<file path="src/rtl/collision_detector.sv">
// -----------------------------------------------------------------------------
// collision_detector
//
// Accumulates ship/asteroid and torpedo/asteroid pixel overlaps over one video
// frame. At each frame boundary it issues single-cycle hit pulses for the lives
// counter and the score accumulator. It also runs the ship's post-hit grace
// period, including the blink mask used while that period is active.
//
// Ports
//   clk          : pixel clock
//   resetN       : synchronous, active-low reset
//   frame_pulse  : single-cycle frame boundary marker (vsync rising edge)
//   game_over    : level; while high, all hit reporting is suppressed
//   draw_ship    : ship pixel enable
//   draw_rock    : OR of all asteroid pixel enables
//   draw_torp    : per-torpedo pixel enables [T_NUM]
//   ship_hit     : one-cycle pulse, at most one per frame
//   torp_hit     : one-cycle per-torpedo hit pulses [T_NUM]
//   score_add    : one-cycle pulse when any torp_hit bit is set
//   score_cnt    : popcount of torp_hit, 0 when score_add is low
//   ship_mask    : ship draw mask (low on blink-off frames during grace)
//   grace        : high while in the grace period
// -----------------------------------------------------------------------------
module collision_detector #(
    parameter int T_NUM        = 4,
    parameter int MIN_OVERLAP  = 2,
    parameter int GRACE_FRAMES = 90
) (
    input  logic                         clk,
    input  logic                         resetN,
    input  logic                         frame_pulse,
    input  logic                         game_over,
    input  logic                         draw_ship,
    input  logic                         draw_rock,
    input  logic [T_NUM-1:0]             draw_torp,
    output logic                         ship_hit,
    output logic [T_NUM-1:0]             torp_hit,
    output logic                         score_add,
    output logic [$clog2(T_NUM+1)-1:0]   score_cnt,
    output logic                         ship_mask,
    output logic                         grace
);

    localparam int OV_W = $clog2(MIN_OVERLAP + 1);
    localparam int G_W  = $clog2(GRACE_FRAMES + 1);
    localparam int S_W  = $clog2(T_NUM + 1);
    // Blink toggles every 8 frames; fall back to the top bit for tiny counters.
    localparam int BLINK_BIT = (G_W > 3) ? 3 : G_W - 1;

    localparam logic [OV_W-1:0] OV_SAT    = OV_W'(MIN_OVERLAP);
    localparam logic [G_W-1:0]  GCNT_LOAD = G_W'(GRACE_FRAMES);
    localparam logic [G_W-1:0]  GCNT_ONE  = G_W'(1);

    typedef enum logic [1:0] {
        ARMED    = 2'd0,
        GRACE    = 2'd1,
        DISABLED = 2'd2
    } state_t;

    state_t             r_state;
    logic [G_W-1:0]     r_gcnt;
    logic [OV_W-1:0]    r_ov_cnt;
    logic [T_NUM-1:0]   r_torp_seen;
    logic               r_ship_hit;
    logic [T_NUM-1:0]   r_torp_hit;
    logic               r_score_add;
    logic [S_W-1:0]     r_score_cnt;
    logic               r_ship_mask;
    logic               r_grace;

    logic               w_ov_pix;
    logic               w_ov_sat;
    logic [T_NUM-1:0]   w_torp_pix;
    logic [S_W-1:0]     w_popcnt;
    logic [G_W-1:0]     w_gcnt_dec;

    assign w_ov_pix   = draw_ship & draw_rock;
    assign w_ov_sat   = (r_ov_cnt == OV_SAT);
    assign w_gcnt_dec = r_gcnt - GCNT_ONE;

    genvar gi;
    generate
        for (gi = 0; gi < T_NUM; gi++) begin : g_torp_pix
            assign w_torp_pix[gi] = draw_torp[gi] & draw_rock;
        end
    endgenerate

    always_comb begin
        w_popcnt = '0;
        for (int i = 0; i < T_NUM; i++) begin
            w_popcnt = w_popcnt + S_W'(r_torp_seen[i]);
        end
    end

    // Per-frame accumulators. On the boundary cycle they restart from that
    // cycle's pixel, so it belongs to the new frame and is never lost.
    always_ff @(posedge clk) begin
        if (!resetN) begin
            r_ov_cnt    <= '0;
            r_torp_seen <= '0;
        end else if (frame_pulse) begin
            r_ov_cnt    <= w_ov_pix ? OV_W'(1) : '0;
            r_torp_seen <= w_torp_pix;
        end else begin
            if (w_ov_pix && !w_ov_sat) begin
                r_ov_cnt <= r_ov_cnt + OV_W'(1);
            end
            r_torp_seen <= r_torp_seen | w_torp_pix;
        end
    end

    // Frame-rate state machine with registered outputs. game_over has
    // priority over everything except reset, so a frame ending on the same
    // cycle game_over rises produces no pulses.
    always_ff @(posedge clk) begin
        if (!resetN) begin
            r_state     <= ARMED;
            r_gcnt      <= '0;
            r_ship_hit  <= 1'b0;
            r_torp_hit  <= '0;
            r_score_add <= 1'b0;
            r_score_cnt <= '0;
            r_grace     <= 1'b0;
            r_ship_mask <= 1'b1;
        end else begin
            r_ship_hit  <= 1'b0;
            r_torp_hit  <= '0;
            r_score_add <= 1'b0;
            r_score_cnt <= '0;
            if (game_over) begin
                r_state     <= DISABLED;
                r_grace     <= 1'b0;
                r_ship_mask <= 1'b1;
            end else begin
                case (r_state)
                    DISABLED: begin
                        // Respawn: start spawn protection immediately.
                        r_state     <= GRACE;
                        r_gcnt      <= GCNT_LOAD;
                        r_grace     <= 1'b1;
                        r_ship_mask <= GCNT_LOAD[BLINK_BIT];
                    end
                    ARMED: begin
                        if (frame_pulse) begin
                            r_torp_hit  <= r_torp_seen;
                            r_score_add <= |r_torp_seen;
                            r_score_cnt <= w_popcnt;
                            if (w_ov_sat) begin
                                r_ship_hit  <= 1'b1;
                                r_state     <= GRACE;
                                r_gcnt      <= GCNT_LOAD;
                                r_grace     <= 1'b1;
                                r_ship_mask <= GCNT_LOAD[BLINK_BIT];
                            end
                        end
                    end
                    GRACE: begin
                        if (frame_pulse) begin
                            r_torp_hit  <= r_torp_seen;
                            r_score_add <= |r_torp_seen;
                            r_score_cnt <= w_popcnt;
                            r_gcnt      <= w_gcnt_dec;
                            if (r_gcnt == GCNT_ONE) begin
                                r_state     <= ARMED;
                                r_grace     <= 1'b0;
                                r_ship_mask <= 1'b1;
                            end else begin
                                r_ship_mask <= w_gcnt_dec[BLINK_BIT];
                            end
                        end
                    end
                    default: begin
                        r_state     <= ARMED;
                        r_grace     <= 1'b0;
                        r_ship_mask <= 1'b1;
                    end
                endcase
            end
        end
    end

    assign ship_hit  = r_ship_hit;
    assign torp_hit  = r_torp_hit;
    assign score_add = r_score_add;
    assign score_cnt = r_score_cnt;
    assign ship_mask = r_ship_mask;
    assign grace     = r_grace;

endmodule

</file>
<file path="config.mk">
export PLATFORM = asap7
export DESIGN_NAME = collision_detector
export DESIGN_NICKNAME = d
export VERILOG_FILES = /design/src/rtl/collision_detector.sv
export SDC_FILE = /design/constraint.sdc
export NUM_CORES = 1
export LEC_CHECK = 0
export ABC_AREA = 1
export ABC_CLOCK_PERIOD_IN_PS = 220
export BUFFER_PORTS_ARGS = -buffer_cell BUFx3_ASAP7_75t_R
export CORE_MARGIN = 1
export CORE_UTILIZATION = 58
export CORNER = BC
export CTS_BUF_LIST = BUFx4_ASAP7_75t_R
export CTS_CLUSTER_DIAMETER = 25
export DETAILED_ROUTE_END_ITERATION = 8
export MAX_ROUTING_LAYER = M5
export PLACE_DENSITY = 0.8
export SYNTH_ARGS = -nofsm -noshare
export SYNTH_HDL_FRONTEND = slang
export SYNTH_SLANG_ARGS = --single-unit
</file>
<file path="constraint.sdc">
# times in ps, capacitances in fF
create_clock -name clk -period 220 [get_ports clk]
set_input_delay 44 -clock clk [delete_from_list [all_inputs] [get_ports clk]]
set_output_delay 44 -clock clk [all_outputs]
set_load 0.5 [all_outputs]
</file>
==> results.sh, run 1 <==
export IMPL_drt_iter0_drc=20
export IMPL_row_count=20
export IMPL_ir_worst_vdd_uv=9660
export IMPL_syn_area_per_cell_um2=0.123
export IMPL_crit_chain="NAND2x1 -> NOR3x1 -> XOR2x2 -> OAI21x1 -> AOI21x1"
export IMPL_layout_cells_most_common="INVx1"
export IMPL_leakagePower_nw=13.0
export IMPL_end_kind="flop"
export IMPL_cts_setup_buffers=0
export IMPL_crit_path_start_kind="flop"
export IMPL_cts_root_buf="BUFx4"
export IMPL_mostFrequentLayoutCells="34 x INVx1, 25 x DFFHQNx1, 22 x BUFx3"
export IMPL_synth_nets=154
export IMPL_setup_viol=0
export IMPL_grtUsageTotal_pct=7.72
export IMPL_cts_hold_buf=0
export IMPL_ant_nets=0
export IMPL_dieArea_um2=56.4
export IMPL_dr_pass1_iters=2
export IMPL_port_buffer_count=20
export IMPL_htree_levels=1
export IMPL_ios=21
export IMPL_num_vias=1157
export IMPL_timing_hold_ws_ps=16.1
export IMPL_final_hold_viol_count=0
export IMPL_relSlewSlack_pct=84.4
export IMPL_post_route_util_pct=71.4
export IMPL_ys_seq_area_share_pct=41.4
export IMPL_cp_max_fo=6
export IMPL_gp_congestion=0.525
export IMPL_avgRoutedWirePerCell_um=1.25
export IMPL_ys_ff_latch=25
export IMPL_clock_tree_buffer_depth=2
export IMPL_m4_length_um=19
export IMPL_clock_latency_ps=40
export IMPL_maxCapViolCount=0
export IMPL_die_w_um=7.51
export IMPL_path_buf_inv=0
export IMPL_drive_gt1_share_pct=28.0
export IMPL_maxSlewViolCount=0
export IMPL_cp_slowest_cell="DFFHQNx1"
export IMPL_hold_path_class="input port to flop"
export IMPL_required_ps=252
export IMPL_critPathArrivalTime_ps=198
export IMPL_synth_area_um2=17.6
export IMPL_cp_top_family="simple AND/OR/NAND/NOR gates"
export IMPL_clock_fmax_mhz=6020
export IMPL_wl_m3_um=130
export IMPL_synth_cell_types=24
export IMPL_grt_pass1_wl_um=447
export IMPL_clk_pin_slew_ps=21
export IMPL_power_density_nw_per_um2=16100
export IMPL_grt_max_degree=16
export IMPL_slowest_delay_ps=51
export IMPL_cts_resized=0
export IMPL_final_period_utilization_pct=75.5
export IMPL_wl_um=261
export IMPL_reg2reg_slack_ps=54
export IMPL_critPathKind="flop to flop"
export IMPL_core_area_um2=29.5
export IMPL_rsz0062_at_grt="no"
export IMPL_layout_nets=180
export IMPL_start_util_pct=59.8
export IMPL_skew_ps=2.13
export IMPL_clock_sinks=25
export IMPL_total_power_w=0.000339
export IMPL_cts_tree="built"
export IMPL_n_antenna_cell=0
export IMPL_period_minus_slack_ps=166
export IMPL_grt_pass1_vias=1131
export IMPL_fin_tns_setup_ps=0
export IMPL_grt_overflow_total=0
export IMPL_drt_m2_wl_um=101
export IMPL_numCtsBuffers=3
export IMPL_status="complete, no violations"
export IMPL_drc=0
export IMPL_syn_to_final_growth_pct=19.3
export IMPL_via_per_inst=5.56
export IMPL_worst_pin_slew_ps=49.8
export IMPL_die_y_um=7.51
export IMPL_ys_warn_count=1
export IMPL_post_dp_hpwl_um=219
export IMPL_synthCells=143
## per-layer routing
metal | GRT usage (%) | vias to the layer above | share of wire, %
M1 | - | 497 | -
M2 | 13.2 | 596 | 39
M3 | 12.0 | 50 | 50
M4 | 1.65 | 14 | 7.3
M5 | 2.06 | 0 | 3.8
M6 | - | 0 | 0
M7 | - | - | 0
## path summary, 6_finish.rpt
check / startpoint / endpoint / depth (start not counted)
setup / recovery: r_gcnt[0]$_SDFFE_PN0P_ / r_gcnt[6]$_SDFFE_PN0P_ / 5
hold / removal: game_over / r_state[1]$_SDFFE_PN0P_ / 2
setup reg to reg: r_gcnt[0]$_SDFFE_PN0P_ / r_gcnt[6]$_SDFFE_PN0P_ / 5
hold reg to reg: ship_mask$_SDFFE_PP1P_ / ship_mask$_SDFFE_PP1P_ / 2
## area by class of cell
cell class                      count  area, um^2
Clock buffer                        3       0.306
Clock inverter                      1      0.0875
Fill cell                         146        8.43
Inverter                           36        1.63
Multi-Input combinational cell     81        8.62
Sequential cell                    25        7.29
Tap cell                           40        1.17
Timing Repair Buffer               22        1.92
## registers in the layout, indices dropped and copies added (netlist names)
name / count
torp_hit: 4
score_cnt: 3
r_gcnt: 7
r_torp_seen: 4
r_ov_cnt: 2
score_add: 1
r_state: 2
ship_mask: 1
ship_hit: 1
## power by group
part           switching, W  internal, W   total, W
Clock             0.0000545    0.0000359  0.0000904
Sequential       0.00000566     0.000178   0.000183
Combinational     0.0000366    0.0000287  0.0000653
## worst reg2reg max path: stages, from the launching register on
cell and delay [ps]:
DFFHQNx1 51, NAND2x1 34, NOR3x1 25, XOR2x2 28
OAI21x1 8, AOI21x1 11
## through the flow
step	area, um^2	setup WS (ps)	std cells
global route	21.0	46.6	208
detailed placement	20.6	36.8	204
finish	21.0	53.9	208
global placement	20.6	38.4	204
floorplan	17.6	31.6	143
CTS	21.0	54.5	208
## synth_stat cells
| cell type | n | area (um^2) |
|---|---|---|
| OR4x1 | 1 | 0.102 |
| XNOR2x2 | 1 | 0.160 |
| AND3x1 | 8 | 0.700 |
| INVx2 | 1 | 0.0583 |
| DFFHQNx1 | 25 | 7.29 |
| NOR2x1 | 7 | 0.612 |
| BUFx3 | 1 | 0.0875 |
| OAI21x1 | 13 | 1.52 |
| AND2x2 | 9 | 0.787 |
| INVx1 | 34 | 1.49 |
| INVx4 | 1 | 0.0875 |
| XOR2x2 | 2 | 0.321 |
| XOR2x1 | 1 | 0.175 |
| NOR3x1 | 2 | 0.321 |
| NOR2x2 | 2 | 0.292 |
| AO32x1 | 4 | 0.467 |
| AO21x1 | 7 | 0.612 |
| OA211x2 | 1 | 0.117 |
| AND4x2 | 1 | 0.117 |
| OA21x2 | 3 | 0.306 |
| AOI21x1 | 8 | 0.933 |
| NAND2x1 | 9 | 0.787 |
| FAx1 | 1 | 0.204 |
| OR3x1 | 1 | 0.0875 |
## kinds of logic (layout without fill, tap and decap cells)
family / count (synthesis) / in the layout / share of synthesized area, %
buffers and inverters: 37 / 62 / 9.76
XOR/XNOR: 4 / 4 / 3.72
AO/OA/AOI/OAI: 36 / 36 / 22.4
adder cells (fa/ha/maj): 1 / 1 / 1.16
flip-flops: 25 / 25 / 41.4
AND/OR/NAND/NOR: 40 / 40 / 21.6
Power figures use the tool's default switching activity.
==> run 2, diff against run 1 <==
- ABC_CLOCK_PERIOD_IN_PS: 220 -> 140
- CORE_UTILIZATION: 58 -> 52
- PLACE_DENSITY: 0.8 -> 0.76
- clock period: 220 -> 140 ps (I/O delays scaled with it)
==> run 2 against run 1 <==
  * The run now ends with setup timing unresolved
  * Non-clock buffer count grew 26
  * Design area up 14%
  * Sequential power grew 57%
  * Global-route usage is 1.5 points higher
  * Core utilization rose by 1.8 points
  * Register-to-register slack worse by 79 ps
  * Worst setup slack worse by 79 ps
  * Count of clock-buffer cells in the layout did not move
  * Hold slack got worse by 15 ps
  * Critical path depth unchanged
  * First-iteration DRC count fell by 50%
  * Via count up 13%
==> results.sh, run 2 (synthesized netlist as in run 1, its figures left out) <==
export IMPL_cts_tree="built"
export IMPL_dr_pass1_iters=2
export IMPL_grt_pass1_vias=1324
export IMPL_dieArea_um2=61.2
export IMPL_violations="setup timing"
export IMPL_setup_viol=13
export IMPL_place_inst=222
export IMPL_hold_path_class="input port to flop"
export IMPL_syn_to_final_growth_pct=36.0
export IMPL_maxCapViolCount=0
export IMPL_via_per_inst=5.52
export IMPL_start_util_pct=53.8
export IMPL_critPathKind="flop to flop"
export IMPL_gp_congestion=0.506
export IMPL_largest_register_ffs=7
export IMPL_post_route_util_pct=73.2
export IMPL_grt_overflow_total=0
export IMPL_clock_fmax_mhz=6050
export IMPL_regMostFlops="r_gcnt"
export IMPL_total_power_w=0.000580
export IMPL_stdcell_count=236
export IMPL_num_vias=1303
export IMPL_cp_startpoint="r_torp_seen[1]$_SDFF_PN0_"
export IMPL_cp_max_fo=3
export IMPL_whs_path_depth=2
export IMPL_period_minus_slack_ps=165
export IMPL_port_buffer_count=20
export IMPL_grtUsageTotal_pct=9.23
export IMPL_hold_end="r_torp_seen[1]$_SDFF_PN0_"
export IMPL_n_antenna_cell=0
export IMPL_drc=0
export IMPL_fin_ws_ps=-25.4
export IMPL_hold_start="draw_rock"
export IMPL_wl_um=321
export IMPL_crit_path_start_kind="flop"
export IMPL_rsz0062_at_grt="yes"
export IMPL_leakagePower_nw=16.0
export IMPL_ios=21
export IMPL_layout_cells_most_common="BUFx3"
export IMPL_die_w_um=7.82
export IMPL_post_dp_hpwl_um=254
export IMPL_layout_nets=206
export IMPL_numCtsBuffers=3
export IMPL_clock_sinks=25
export IMPL_cts_root_buf="BUFx4"
export IMPL_clock_tree_buffer_depth=2
export IMPL_critPathArrivalTime_ps=201
export IMPL_final_period_utilization_pct=118
export IMPL_avgRoutedWirePerCell_um=1.36
export IMPL_final_area_um2=24.0
export IMPL_r2r_cells=5
export IMPL_power_density_nw_per_um2=24200
export IMPL_r2r_start="r_torp_seen[1]$_SDFF_PN0_"
export IMPL_grt_max_degree=17
export IMPL_drt_iter0_drc=10
export IMPL_clk_pin_slew_ps=23
export IMPL_end_kind="flop"
export IMPL_drive_gt1_share_pct=40.7
export IMPL_required_ps=176
export IMPL_rr_endpoint="score_cnt[1]$_SDFF_PP0_"
export IMPL_skew_ps=2.85
export IMPL_clock_latency_ps=42
export IMPL_die_y_um=7.82
export IMPL_dpl_cell_area_um2=22.4
export IMPL_htree_levels=1
export IMPL_fin_tns_setup_ps=-171
export IMPL_ir_worst_vdd_uv=14600
export IMPL_relSlewSlack_pct=85.4
export IMPL_grt_pass1_wl_um=546
export IMPL_ant_nets=0
export IMPL_worst_pin_slew_ps=46.9
export IMPL_reg2reg_slack_ps=-25
export IMPL_row_count=21
export IMPL_status="complete, but fails checks"
export IMPL_mostFrequentLayoutCells="36 x BUFx3, 33 x INVx1, 24 x DFFHQNx1"
export IMPL_final_hold_viol_count=0
export IMPL_maxSlewViolCount=0
export IMPL_core_area_um2=32.8
[run 2: cell count changes in the layout (fill, tap and decap cells not counted), sizes merged]
cell / delta
BUF: +26
[run 2: layer usage]
metal	track usage [%]	wire [um]	vias to the layer above
M4	1.88	18	19
M5	3.46	16	0
M2	14.7	123	682
M7	-	0	-
M6	-	0	0
M3	14.6	162	53
M1	-	-	549
[run 2: worst max path at each step]
stage          slack, ps  cells past startpoint                 endpoint
2_1_floorplan        -46                      6   r_gcnt[0]$_SDFFE_PN0P_
3_5_place_dp         -27                      5  score_cnt[1]$_SDFF_PP0_
5_1_grt              -31                      5  score_cnt[2]$_SDFF_PP0_
4_1_cts              -23                      5  score_cnt[1]$_SDFF_PP0_
6_report             -25                      5  score_cnt[1]$_SDFF_PP0_
3_3_place_gp         -22                      5  score_cnt[1]$_SDFF_PP0_
[run 2: timing repair]
action | CTS | global route
setup endpoints to repair | 11 | 13
setup buffers | 4 | 1
pin swaps | 3 | 2
hold buffers | 4 | 1
gates resized for setup | 6 | 3
endpoints found under the hold margin | 4 | 1
[run 2: stage by stage]
stage	setup slack (ps)	hold WS, ps
2_1_floorplan	-46.1	30.2
3_3_place_gp	-21.7	45.1
3_5_place_dp	-27.3	45.1
4_1_cts	-22.8	0.0854
5_1_grt	-30.9	1.60
6_report	-25.4	1.24
[run 2: report_power, final]
part           total [W]  internal [W]  switching (W)
registers       0.000287      0.000279     0.00000831
logic           0.000138     0.0000703      0.0000678
clock network   0.000155     0.0000591      0.0000958
total           0.000580      0.000408       0.000172
[run 2: critical path: stages (launching register included)]
cell and delay [ps]:
DFFHQNx1 47, FAx1 51, INVx1 16, NOR2x1 15, NAND2x1 11, AND3x1 19
[run 2: area by class of cell]
type,count,area [um^2]
clock buffers,3,0.306
repair buffers,48,4.53
well taps,42,1.22
fillers,165,8.79
flip-flops and latches,25,7.30
inverters,36,1.65
clock inverters,1,0.117
multi-input cells,81,8.84
